[src/rtl/lc3_memaccess_pkg.sv]
// Shared definitions for the LC3 data-memory access controller:
// opcode constants, FSM state encoding and memory-op decode.
package lc3_memaccess_pkg;

    localparam logic [3:0] OP_LD  = 4'b0010;
    localparam logic [3:0] OP_LDR = 4'b0110;
    localparam logic [3:0] OP_LDI = 4'b1010;
    localparam logic [3:0] OP_ST  = 4'b0011;
    localparam logic [3:0] OP_STR = 4'b0111;
    localparam logic [3:0] OP_STI = 4'b1011;

    typedef enum logic [1:0] {
        IDLE,
        PTR,
        ACC
    } state_t;

    typedef enum logic [1:0] {
        NONE,
        LOAD,
        STORE
    } mem_op_t;

    function automatic mem_op_t decode_op(input logic [3:0] opcode);
        mem_op_t op;
        case (opcode)
            OP_LD, OP_LDR, OP_LDI: op = LOAD;
            OP_ST, OP_STR, OP_STI: op = STORE;
            default:               op = NONE;
        endcase
        return op;
    endfunction

    function automatic logic is_indirect_opcode(input logic [3:0] opcode);
        return (opcode == OP_LDI) || (opcode == OP_STI);
    endfunction

endpackage

[src/rtl/lc3_memaccess_ctrl.sv]
// LC3 data-memory access controller: performs direct and indirect
// loads/stores for the execute stage and returns load data to writeback.
module lc3_memaccess_ctrl
    import lc3_memaccess_pkg::*;
#(
    parameter int DATA_W = 16,
    parameter int REG_W  = 3
) (
    input  logic              clock,
    input  logic              reset,
    input  logic              enable_execute,
    input  logic [DATA_W-1:0] IR_exec,
    input  logic [DATA_W-1:0] aluout,
    input  logic [DATA_W-1:0] M_data,
    input  logic              Mem_control_out,
    input  logic [REG_W-1:0]  dr,
    input  logic [DATA_W-1:0] Data_dout,
    output logic [DATA_W-1:0] Data_addr,
    output logic [DATA_W-1:0] Data_din,
    output logic              Data_rd,
    output logic              Data_we,
    output logic              mem_busy,
    output logic [DATA_W-1:0] memout,
    output logic              memout_valid,
    output logic [REG_W-1:0]  dr_out,
    output logic              protocol_err
);

    state_t              state;
    logic                cur_load;
    logic [REG_W-1:0]    dr_hold;
    logic [DATA_W-1:0]   store_data;

    logic [3:0]          opcode;
    mem_op_t             op;
    logic                presented;
    logic                accept;
    logic                mismatch;
    logic                unused_ir_bits;

    assign opcode         = IR_exec[DATA_W-1:DATA_W-4];
    assign op             = decode_op(opcode);
    assign presented      = enable_execute && (op != NONE);
    assign accept         = presented && !mem_busy;
    assign mismatch       = Mem_control_out != is_indirect_opcode(opcode);
    assign unused_ir_bits = ^IR_exec[DATA_W-5:0];

    always_ff @(posedge clock or negedge reset) begin
        if (!reset) begin
            state        <= IDLE;
            cur_load     <= 1'b0;
            dr_hold      <= '0;
            store_data   <= '0;
            Data_addr    <= '0;
            Data_din     <= '0;
            Data_rd      <= 1'b0;
            Data_we      <= 1'b0;
            mem_busy     <= 1'b0;
            memout       <= '0;
            memout_valid <= 1'b0;
            dr_out       <= '0;
            protocol_err <= 1'b0;
        end else begin
            memout_valid <= 1'b0;

            if (presented && mem_busy) begin
                protocol_err <= 1'b1;
            end

            // Final-access load data is captured regardless of what follows
            if (state == ACC && cur_load) begin
                memout       <= Data_dout;
                memout_valid <= 1'b1;
                dr_out       <= dr_hold;
            end

            if (accept) begin
                if (mismatch) begin
                    protocol_err <= 1'b1;
                end
                Data_addr <= aluout;
                cur_load  <= (op == LOAD);
                dr_hold   <= dr;
                if (Mem_control_out) begin
                    state      <= PTR;
                    Data_rd    <= 1'b1;
                    Data_we    <= 1'b0;
                    mem_busy   <= 1'b1;
                    store_data <= M_data;
                end else begin
                    state    <= ACC;
                    Data_rd  <= (op == LOAD);
                    Data_we  <= (op == STORE);
                    mem_busy <= 1'b0;
                    if (op == STORE) begin
                        Data_din <= M_data;
                    end
                end
            end else if (state == PTR) begin
                // Pointer read completes: the fetched word becomes the final address
                state     <= ACC;
                Data_addr <= Data_dout;
                Data_rd   <= cur_load;
                Data_we   <= !cur_load;
                mem_busy  <= 1'b0;
                if (!cur_load) begin
                    Data_din <= store_data;
                end
            end else begin
                state    <= IDLE;
                Data_rd  <= 1'b0;
                Data_we  <= 1'b0;
                mem_busy <= 1'b0;
            end
        end
    end

endmodule

[config.mk]
export PLATFORM = ihp-sg13g2
export DESIGN_NAME = lc3_memaccess_ctrl
export DESIGN_NICKNAME = d
export VERILOG_FILES = /design/src/rtl/lc3_memaccess_pkg.sv /design/src/rtl/lc3_memaccess_ctrl.sv
export SDC_FILE = /design/constraint.sdc
export NUM_CORES = 1
export LEC_CHECK = 0
export BUFFER_PORTS_ARGS = -buffer_cell sg13g2_buf_2
export CORE_UTILIZATION = 40
export DETAILED_ROUTE_END_ITERATION = 8
export GPL_ROUTABILITY_DRIVEN = 1
export PLACE_DENSITY = 0.7
export SKIP_LAST_GASP = 1
export SLEW_MARGIN = 20
export SYNTH_ARGS = -nofsm -noshare
export SYNTH_HDL_FRONTEND = slang
export SYNTH_SLANG_ARGS = --single-unit
export TNS_END_PERCENT = 50
[constraint.sdc]
create_clock -name clock -period 1 [get_ports clock]
set_clock_uncertainty 0.05 [all_clocks]
set_input_delay 0.1 -clock clock [delete_from_list [all_inputs] [get_ports clock]]
set_output_delay 0.1 -clock clock [all_outputs]
set_load 0.01 [all_outputs]
-- After elaboration in Yosys (flattened, before gate mapping)
Cells that the tools add are included.
- equality and inequality tests: 14
- mux-type cells: 23
- reductions and logical operators: 13
- operators by type and width (kind ; number):
    16-bit two-way mux ; 7
    1-bit two-way mux ; 12
    4-bit by 2-bit equality test with 1-bit output (second input constant) ; 2
    4-bit by 3-bit equality test with 1-bit output (second input constant) ; 2
    4-bit equality test (second input constant) ; 2
    2-bit two-way mux ; 3
    3-bit OR reduction ; 2
    2-bit by 1-bit equality test with 1-bit output (second input constant) ; 2
    2-bit equality test (second input constant) ; 2
    1-bit logical AND ; 4
    2-bit by 1-bit != test with 1-bit output (second input constant) ; 2
    2-bit one-hot mux with 2 select lines ; 1
    4-bit AND reduction ; 1
    2-bit nonzero test ; 2
    1-bit logical NOT ; 2
    2-bit != test (second input constant) ; 1
    2-bit AND reduction ; 1
    1-bit logical OR ; 1
    1-bit != test ; 1
- output and inout port bits: 56
- logic and storage cells: 63
- input bits: 71
- flip-flop bits (word level): 78

-- Longest topological paths before layout
Gate-level depths: netlist (run 1).
- depth in word-level cells: 9
- mapped depth: 6
- gate-level depth less buffers: 4

-- Least setup slack after synthesis (run 1)
OpenSTA, ideal clock, no wires.
- path type: flip-flop to flip-flop
- start: register mem_busy
- end: register Data_din[10]
- slack: -29 ps
- setup time: 138 ps
- data arrival time: 841 ps
- required time: 812 ps
- path buffers: 2
- clock period less this slack: 1029 ps
- stages on the path, launching flop included: 6
- cell sequence: dfrbpq_1 > or4_1 > buf_4 > nor2b_2 > buf_4 > a221oi_1
- longest elaborated chain between the ends: 4
- elaborated cells on any way between the ends: 8
- classes of those cells: 3 x eq/ne; 1 x mux; 4 x reduce/logical
- ends and longest elaborated chain (what ; RTL line ; text):
    from (decl) ; lc3_memaccess_ctrl.sv:22 ; output logic mem_busy,
    from (signal assigned) ; lc3_memaccess_ctrl.sv:58 ; mem_busy <= 1'b0;
    from (signal assigned) ; lc3_memaccess_ctrl.sv:88 ; mem_busy <= 1'b1;
    from (signal assigned) ; lc3_memaccess_ctrl.sv:94 ; mem_busy <= 1'b0;
    1-bit logical NOT (*) ; lc3_memaccess_ctrl.sv:44 ; assign accept = presented && !mem_busy;
    1-bit logical AND (*) ; lc3_memaccess_ctrl.sv:44 ;
    2-bit by 1-bit != test with 1-bit output (no source line), or another cell as far along ; - ;
    4-bit AND reduction (no source line) ; - ;
    to (signal assigned) ; lc3_memaccess_ctrl.sv:96 ; Data_din <= M_data;
    to (signal assigned) ; lc3_memaccess_ctrl.sv:107 ; Data_din <= store_data;
    to (decl) ; lc3_memaccess_ctrl.sv:19 ; output logic [DATA_W-1:0] Data_din,
Every way passes the cells marked *; elsewhere a longest branch is shown, timed or not.
A chain may end at the register's enable or synchronous reset.

-- Worst setup path after layout (run 1)
- start: register mem_busy
- end: register Data_din[11]
Same word-level chain as after synthesis.

==> results.toml, run 1 <==
[synth]
synth.distinct_cells = 22
synth_seq_cells = 77
avgSynthCellArea_um2 = 21.9
synth_nets = 334
synth_cells = 263
yosysSeqAreaShare_pct = 65.5
syn_area_um2 = 5760
yosys_warnings = 1

[clock_tree]
cts_tree = "built"
numCtsBuffers = 17
clk_pin_slew_ns = 0.03
clkLatencyLatePin_ns = 0.32
clockBufferDepth = 2
cts_root_buf = "buf_4"
cts_htree_levels = 4
cts.sinks = 77

[drt]
wirelength_um = 13700
drc = 0
dr.pass1.iters = 4
drtIter0Drc = 153
antenna_left = 0
vias = 2619
via_per_inst = 5.29
wire_per_inst_um = 27.6

[critical_path]
cpPeakStageDelay_ns = 0.21
end_kind = "register"
cp.required_ns = 1.15
critPathLaunchType = "register"
path_max_fanout = 8
cp_slowest_cell = "dfrbpq_2"
path_cells = "nand2b_1, nor2_2, buf_4, buf_1, a221oi_1"
crit_type = "register to register"
cp_top_family = "buffers and inverters"
worst-path-buf-inv = 2
worstPathArrival_ns = 1.12

[floorplanning]
die-area_um2 = 24000
dieHeight_um = 155
ios = 127
start_util_pct = 41.1
die_x_um = 155
rows = 31
core_um2 = 14000
taps = 0

[cells_and_area]
finish.utilization_pct = 61.4
final_cells = 495
diodes = 0
mostFrequentLayoutCell = "buf_2"
fin_area_um2 = 8600
final_cell_mix = "120 x buf_2, 76 x dfrbpq_1, 55 x inv_1"
nets = 553
syn_to_final_growth_pct = 49.2
fillCellCount = 684
drive_gt1_share_pct = 32.9

[global_routing]
grt_use_total_pct = 7.84
grt_pass1_wl_um = 20700
busiest_layer = "Metal2"
grt_pass1_vias = 2827
grt_util_metal2_pct = 19.9
overflow = 0
grt.metal3_usage_pct = 12.3
grt_antenna_before_repair = 0
grt_max_degree = 17
gr-usage-metal4_pct = 0

[hold_path]
hp-class = "primary input to register"

[power]
ir_worst_vdd_mv = 16.8
p_leak_nw = 415
power.density_nw_per_um2 = 1080

[sta]
min_period_ns = 0.979
setup_ws_ns = 0.0205
rsz0062_at_grt = "yes"
maxSlewViolCount = 0
fmax_ghz = 1.02
fin_crit_sh_pct = 97.9
tightest_slew_ns = 0.220
max_slew_margin_pct = 91.2
setup_violations = 0
drv_fanout = 1
hold_violations = 0

[placed_design]
placed_area_um2 = 7170
placed_cells = 408
pre_cts_slack_ns = -0.0660
port-buffer-count = 114
dp_hpwl_um = 9700
gp_congestion = 0.507

[flow_run]
maxCapViolations = 0

[outcome]
failed_checks = "fanout limit"
status = "complete, but fails checks"
[cells in the mapped netlist, drive strengths merged]
cell     n  share of area [%]
nor3     1               0.28
and2     2               0.31
inv     52                4.9
a22oi   17                3.2
nor2    18                2.3
nand2b   3               0.47
dfrbpq  77                 65
nand3b   2               0.44
or4      1               0.25
o21ai   18                2.8
xor2     1               0.25
mux2    39                 12
buf     12                2.2
nor2b    2               0.38
a221oi  16                4.0
nand2    2               0.31
[registers in the layout, indices dropped and copies added, names as in the netlist, 3 cells and up]
name,flops
Data_addr,16
Data_din,16
memout,16
store_data,16
dr_hold,3
dr_out,3
[cell type report]
| cell class | count | area (um2) | share of cell area, % |
|---|---|---|---|
| Inverter | 52 | 283 | 3.29 |
| Clock inverter | 3 | 16.3 | 0.190 |
| Multi-Input combinational cell | 122 | 1580 | 18.4 |
| Timing Repair Buffer | 212 | 2460 | 28.7 |
| Clock buffer | 29 | 479 | 5.57 |
| Sequential cell | 77 | 3770 | 43.9 |
[metal layers]
| metal | routed length, um | part of all wire (%) | vias to the layer above |
|---|---|---|---|
| Metal5 | 0 | 0 | - |
| Metal4 | 105 | 0.77 | 0 |
| Metal3 | 6060 | 44 | 20 |
| Metal2 | 7500 | 55 | 1196 |
| Metal1 | - | - | 1403 |
[worst register-to-register path: stages, from the launching register on]
cell and delay, ns:
dfrbpq_2 0.21, nand2b_1 0.12, nor2_2 0.11, buf_4 0.15
buf_1 0.12, a221oi_1 0.10
[kinds of logic after synthesis]
group | count (synthesis) | share of synthesized area, %
xor+xnor | 1 | 0.252
mux | 39 | 12.3
simple gates | 31 | 4.79
buf+inv | 64 | 7.12
flops | 77 | 65.5
compound gates | 51 | 10.1
[through the flow]
step / hold slack [ns] / setup TNS [ns] / power [mW]
after CTS: 0.0257 / 0 / 9.37
after floorplan: 0.132 / 0 / 6.16
final: 0.0463 / 0 / 9.33
after global placement: 0.225 / -0.168 / 7.00
after global routing: 0.0387 / -0.626 / 9.72
after detailed placement: 0.227 / -0.952 / 7.04
[path summary, 6_finish.rpt]
check / start / to / slack (ns) / cells past startpoint
worst max-delay path: mem_busy / Data_din[11] / 0.02 / 5
worst min-delay path: IR_exec[13] / cur_load / 0.05 / 4
worst max register to register: mem_busy / Data_din[11] / 0.02 / 5
worst min register to register: protocol_err / protocol_err / 0.23 / 1
max in group asynchronous: reset / store_data[0] / 0.17 / 4
min in group asynchronous: reset / Data_din[7] / 0.37 / 2
[power breakdown]
part	switching, mW	internal, mW	total (mW)
clock network	0.832	1.35	2.18
logic	0.697	0.943	1.64
registers	0.284	5.22	5.51
[what timing repair did]
item                                   4_1_cts  5_1_grt
setup buffers                                1        0
resized for setup                            2        5
pin swaps                                    1        4
hold buffers                                54        0
endpoints found under the hold margin       71        0
setup endpoints to repair                   19       36
Note: power is estimated with default switching activity, not from simulation.
==> run 2: changes to the inputs <==
--- a/config.mk
+++ b/config.mk
@@ -6,10 +6,12 @@
 export NUM_CORES = 1
 export LEC_CHECK = 0
 export BUFFER_PORTS_ARGS = -buffer_cell sg13g2_buf_2
+export CELL_PAD_IN_SITES_DETAIL_PLACEMENT = 0
+export CELL_PAD_IN_SITES_GLOBAL_PLACEMENT = 1
 export CORE_UTILIZATION = 40
 export DETAILED_ROUTE_END_ITERATION = 8
 export GPL_ROUTABILITY_DRIVEN = 1
-export PLACE_DENSITY = 0.7
+export PLACE_DENSITY = 0.81
 export SKIP_LAST_GASP = 1
 export SLEW_MARGIN = 20
 export SYNTH_ARGS = -nofsm -noshare
==> constraint.sdc (replaced) <==
create_clock -name clock -period 1.2 [get_ports clock]
set_clock_uncertainty 0.05 [all_clocks]
set_input_delay 0.12 -clock clock [delete_from_list [all_inputs] [get_ports clock]]
set_output_delay 0.12 -clock clock [all_outputs]
set_load 0.01 [all_outputs]
==> run 2 against run 1 <==
The flow still finishes with violations (fanout limit); power fell by 18%; global-route usage rose by 0.27 points; utilization fell by 1.7 points; flip-flop and latch count did not move; setup slack improved by 0.0022 ns; count of clock-buffer cells in the layout fell by 12; final area fell by 2.7%; first-iteration DRC count rose by 17%; sequential power fell by 17%; register-to-register slack improved by 0.07 ns; routed wire length rose by 0.68%; worst hold slack got worse by 0.011 ns.
==> results.toml, run 2 (synthesis gave the netlist of run 1 again) <==
[cells_and_area]
mostFrequentLayoutCell = "buf_2"
drive_gt1_share_pct = 30.7
nets = 552
fillCellCount = 709
syn_to_final_growth_pct = 45.1
fin_area_um2 = 8360
final_cell_mix = "121 x buf_2, 77 x dfrbpq_1, 57 x dlygate4sd3_1"
finish.utilization_pct = 59.7
diodes = 0

[sta]
rsz0062_at_grt = "yes"
tightest_slew_ns = 0.255
maxSlewViolCount = 0
hold_ws_ns = 0.0354
hold_violations = 0
setup_violations = 0
max_slew_margin_pct = 89.8
fin_crit_sh_pct = 98.1
min_period_ns = 1.18
drv_fanout = 1
fmax_ghz = 0.849

[floorplanning]
core_um2 = 14000
start_util_pct = 41.1
die_x_um = 155
dieHeight_um = 155
taps = 0
rows = 31
ios = 127
die-area_um2 = 24000

[critical_path]
cpPeakStageDelay_ns = 0.37
cp_top_family = "buffers and inverters"
path_cells = "dlygate4sd3_1, buf_2, nand3b_1, or4_1, nor2b_2, buf_4, a221oi_1"
worstPathArrival_ns = 1.32
path_max_fanout = 8
end_kind = "register"
critPathLaunchType = "primary input"
crit_type = "primary input to register"
worst-path-buf-inv = 3
cp.required_ns = 1.34
cp_slowest_cell = "dlygate4sd3_1"

[clock_tree]
clk_pin_slew_ns = 0.03
clkLatencyLatePin_ns = 0.33
cts.sinks = 77
clockBufferDepth = 2
cts_htree_levels = 4
cts_root_buf = "buf_4"
numCtsBuffers = 17
cts_tree = "built"

[global_routing]
overflow = 0
grt_use_total_pct = 8.11
grt_pass1_vias = 2944
grt_max_degree = 17
grt_pass1_wl_um = 21100
grt_antenna_before_repair = 0

[outcome]
status = "complete, but fails checks"
failed_checks = "fanout limit"

[drt]
via_per_inst = 5.44
dr.pass1.iters = 4
drtIter0Drc = 179
antenna_left = 0
wire_per_inst_um = 28.5
vias = 2624
drc = 0
wirelength_um = 13800

[hold_path]
hp-class = "primary input to register"

[placed_design]
gp_congestion = 0.547
placed_area_um2 = 6990
dp_hpwl_um = 9640
port-buffer-count = 114

[power]
ir_worst_vdd_mv = 6.91
p_leak_nw = 425
power.density_nw_per_um2 = 910

[flow_run]
maxCapViolations = 0
[run 2: changes by cell type in the layout (fill, tap and decap cells not counted)]
cell / delta
and2_1: +1
buf_8: -7
buf_4: -8
nand2b_1: -1
and2_2: -1
dfrbpq_1: +1
nand2b_2: +1
buf_2: +1
dlygate4sd3_1: +3
buf_1: -2
dfrbpq_2: -1
[run 2: path summary, 6_finish.rpt]
path	from	end	slack (ns)	cells past startpoint
hold / removal	IR_exec[15]	protocol_err	0.04	4
setup reg to reg	mem_busy	Data_addr[10]	0.09	5
setup / recovery	Mem_control_out	Data_din[14]	0.02	7
max in group asynchronous	reset	Data_din[13]	0.37	4
hold reg to reg	protocol_err	protocol_err	0.23	1
min in group asynchronous	reset	Data_din[5]	0.35	2
[run 2: worst min-delay path: cells and delay by family]
family / cells / cell delay [ns]
compound gates: 1 / 0.09
xor+xnor: 1 / 0.06
buf+inv: 1 / 0.07
simple gates: 1 / 0.05
[run 2: final cells by class]
cell class	instances	area, um2	area share [%]
flip-flops and latches	77	3770	45.1
repair buffers	211	2310	27.7
multi-input cells	122	1580	18.9
clock buffers	17	392	4.69
inverters	52	283	3.39
clock inverters	3	16.3	0.195
[run 2: what timing repair did]
item | in CTS | in global routing
gates resized for setup | 0 | 1
hold buffers | 57 | 0
endpoints found under the setup margin | 4 | 14
endpoints found under the hold margin | 72 | 0
setup buffers | 2 | 1
[run 2: routing by layer]
layer	track usage (%)	vias up	wire length, um
Metal2	20.0	1201	7220
Metal4	0.133	0	205
Metal3	13.1	30	6330
Metal5	0	-	0
Metal1	-	1393	-
[run 2: stage by stage]
step           setup slack [ns]  cells  power [mW]  setup TNS [ns]
5_1_grt                 -0.0212    482        7.96         -0.0585
6_report                 0.0228    482        7.61               0
3_5_place_dp             0.0204    402        5.84               0
2_1_floorplan             0.171    263        5.13               0
4_1_cts                  0.0318    481        7.64               0
3_3_place_gp             0.0348    402        5.80               0
[run 2: power breakdown]
group          internal (mW)  switching, mW
clock network           1.01          0.662
registers               4.35          0.238
logic                  0.765          0.581
total                   6.13           1.48
==> run 3: changes to the inputs <==
--- a/config.mk
+++ b/config.mk
@@ -11,7 +11,7 @@
 export CORE_UTILIZATION = 40
 export DETAILED_ROUTE_END_ITERATION = 8
 export GPL_ROUTABILITY_DRIVEN = 1
-export PLACE_DENSITY = 0.81
+export PLACE_DENSITY_LB_ADDON = 0.1
 export SKIP_LAST_GASP = 1
 export SLEW_MARGIN = 20
 export SYNTH_ARGS = -nofsm -noshare
==> constraint.sdc (replaced) <==
create_clock -name clock -period 1.5 [get_ports clock]
set_clock_uncertainty 0.05 [all_clocks]
set_input_delay 0.15 -clock clock [delete_from_list [all_inputs] [get_ports clock]]
set_output_delay 0.15 -clock clock [all_outputs]
set_load 0.01 [all_outputs]
==> run 3 against run 2 <==
The flow still finishes with violations (fanout limit); first-iteration DRC count down 58%; sequential power down 20%; die area unchanged; combinational power down 23%.
==> results.toml, run 3 (synthesis gave the netlist of run 1 again) <==
[drt]
antenna_left = 0
via_per_inst = 5.35
drc = 0
drtIter0Drc = 76
dr.pass1.iters = 4
wire_per_inst_um = 26.8
vias = 2539
wirelength_um = 12700

[global_routing]
grt_pass1_wl_um = 19600
grt_antenna_before_repair = 0
overflow = 0
grt_max_degree = 17
grt_use_total_pct = 7.34
grt_pass1_vias = 2844

[critical_path]
path_max_fanout = 8
worstPathArrival_ns = 1.58
cp.required_ns = 1.65
r2r-start = "mem_busy"
r2r-end = "Data_addr[5]"
crit_type = "register to register"
end_kind = "register"
timing.critical_path.to = "Data_addr[5]"
r2r_slack_ns = 0.07
worst_r2r_path_depth = 6
critPathLaunchType = "register"
crit_path_start = "mem_busy"

[placed_design]
pre_cts_slack_ns = 0.238
dp_hpwl_um = 9380
gp_congestion = 0.486
port-buffer-count = 114
placed_cells = 400

[sta]
hold_violations = 0
drv_fanout = 1
setup_violations = 0
rsz0062_at_grt = "yes"
maxSlewViolCount = 0
setup_ws_ns = 0.0674
max_slew_margin_pct = 87.2
hold_ws_ns = 0.0189
min_period_ns = 1.43
tightest_slew_ns = 0.320
fmax_ghz = 0.698
fin_crit_sh_pct = 95.5

[cells_and_area]
mostFrequentLayoutCell = "buf_2"
diodes = 0
drive_gt1_share_pct = 30.7
finish.utilization_pct = 59.0
syn_to_final_growth_pct = 43.5
final_cells = 475
nets = 545
final_cell_mix = "123 x buf_2, 77 x dfrbpq_1, 55 x inv_1, 55 x dlygate4sd3_1, 39 x mux2_1"

[power]
switching_share_pct = 18.9
internal-power_mw = 4.89
clkPwrFrac_pct = 22.0
combinationalPowerShare_pct = 17.3
p_leak_nw = 423
p_seq_share_pct = 60.7
p_switching_mw = 1.14
power.density_nw_per_um2 = 730
ir_worst_vdd_mv = 10.4

[clock_tree]
clkLatencyLatePin_ns = 0.33
cts_htree_levels = 4
cts.sinks = 77
clk_pin_slew_ns = 0.03
cts_tree = "built"
cts_root_buf = "buf_4"
numCtsBuffers = 17
clockBufferDepth = 2
postCtsSetupRepairBufs = 0

[floorplanning]
core_um2 = 14000
taps = 0
die-area_um2 = 24000
start_util_pct = 41.1
dieHeight_um = 155
die_x_um = 155
rows = 31
ios = 127

[flow_run]
maxCapViolations = 0

[outcome]
status = "complete, but fails checks"
failed_checks = "fanout limit"

[hold_path]
hp-class = "primary input to async pin"
run 3: changes by cell type in the layout (fill, tap and decap cells not counted), sizes merged:
cell | previous run | this run
buf | 171 | 166
dlygate4sd3 | 57 | 55
run 3: power by group through the flow:
stage          registers, mW  clock network [mW]  logic (mW)
6_report                3.66                1.33        1.04
5_1_grt                 3.72                1.44        1.15
4_1_cts                 3.67                1.36        1.06
3_5_place_dp            3.69                   0       0.970
3_3_place_gp            3.68                   0       0.958
2_1_floorplan           3.74                   0       0.360
run 3: critical path, stage by stage, from the launching register on:
cell and delay [ns]:
dfrbpq_1 0.24, nor3_2 0.12, buf_1 0.15, buf_1 0.20, a22oi_1 0.10, dlygate4sd3_1 0.39
o21ai_1 0.04
run 3: repair_timing:
action	4_1_cts	5_1_grt
hold buffers	55	0
endpoints found under the hold margin	69	0
gates resized for setup	0	1
setup endpoints to repair	0	3
run 3: how the worst min path moves through the flow:
stage	from	endpoint	slack, ns
2_1_floorplan	Mem_control_out	state[1]	0.18
3_3_place_gp	protocol_err	protocol_err	0.23
3_5_place_dp	protocol_err	protocol_err	0.24
4_1_cts	IR_exec[13]	cur_load	0.008
5_1_grt	reset	store_data[5]	0.003
6_report	reset	store_data[5]	0.02
run 3: metrics by stage:
step	cell area, um2	power (mW)	TNS, ns
floorplan	5760	4.10	0
finish	8260	6.04	0
detailed placement	6950	4.66	0
CTS	8260	6.09	0
global placement	6950	4.64	0
global route	8260	6.30	-0.0224
run 3: layout make-up:
class | count | area, um2
Inverter | 52 | 283
Clock inverter | 3 | 16.3
Clock buffer | 17 | 392
Timing Repair Buffer | 204 | 2220
Sequential cell | 77 | 3770
Fill cell | 735 | 5740
Multi-Input combinational cell | 122 | 1580
run 3: layer usage:
metal / share of wire, % / global-route usage, % / wire (um)
Metal2: 54 / 18.2 / 6910
Metal3: 45 / 11.9 / 5730
Metal4: 0.75 / 0 / 95
Metal5: 0 / 0 / 0
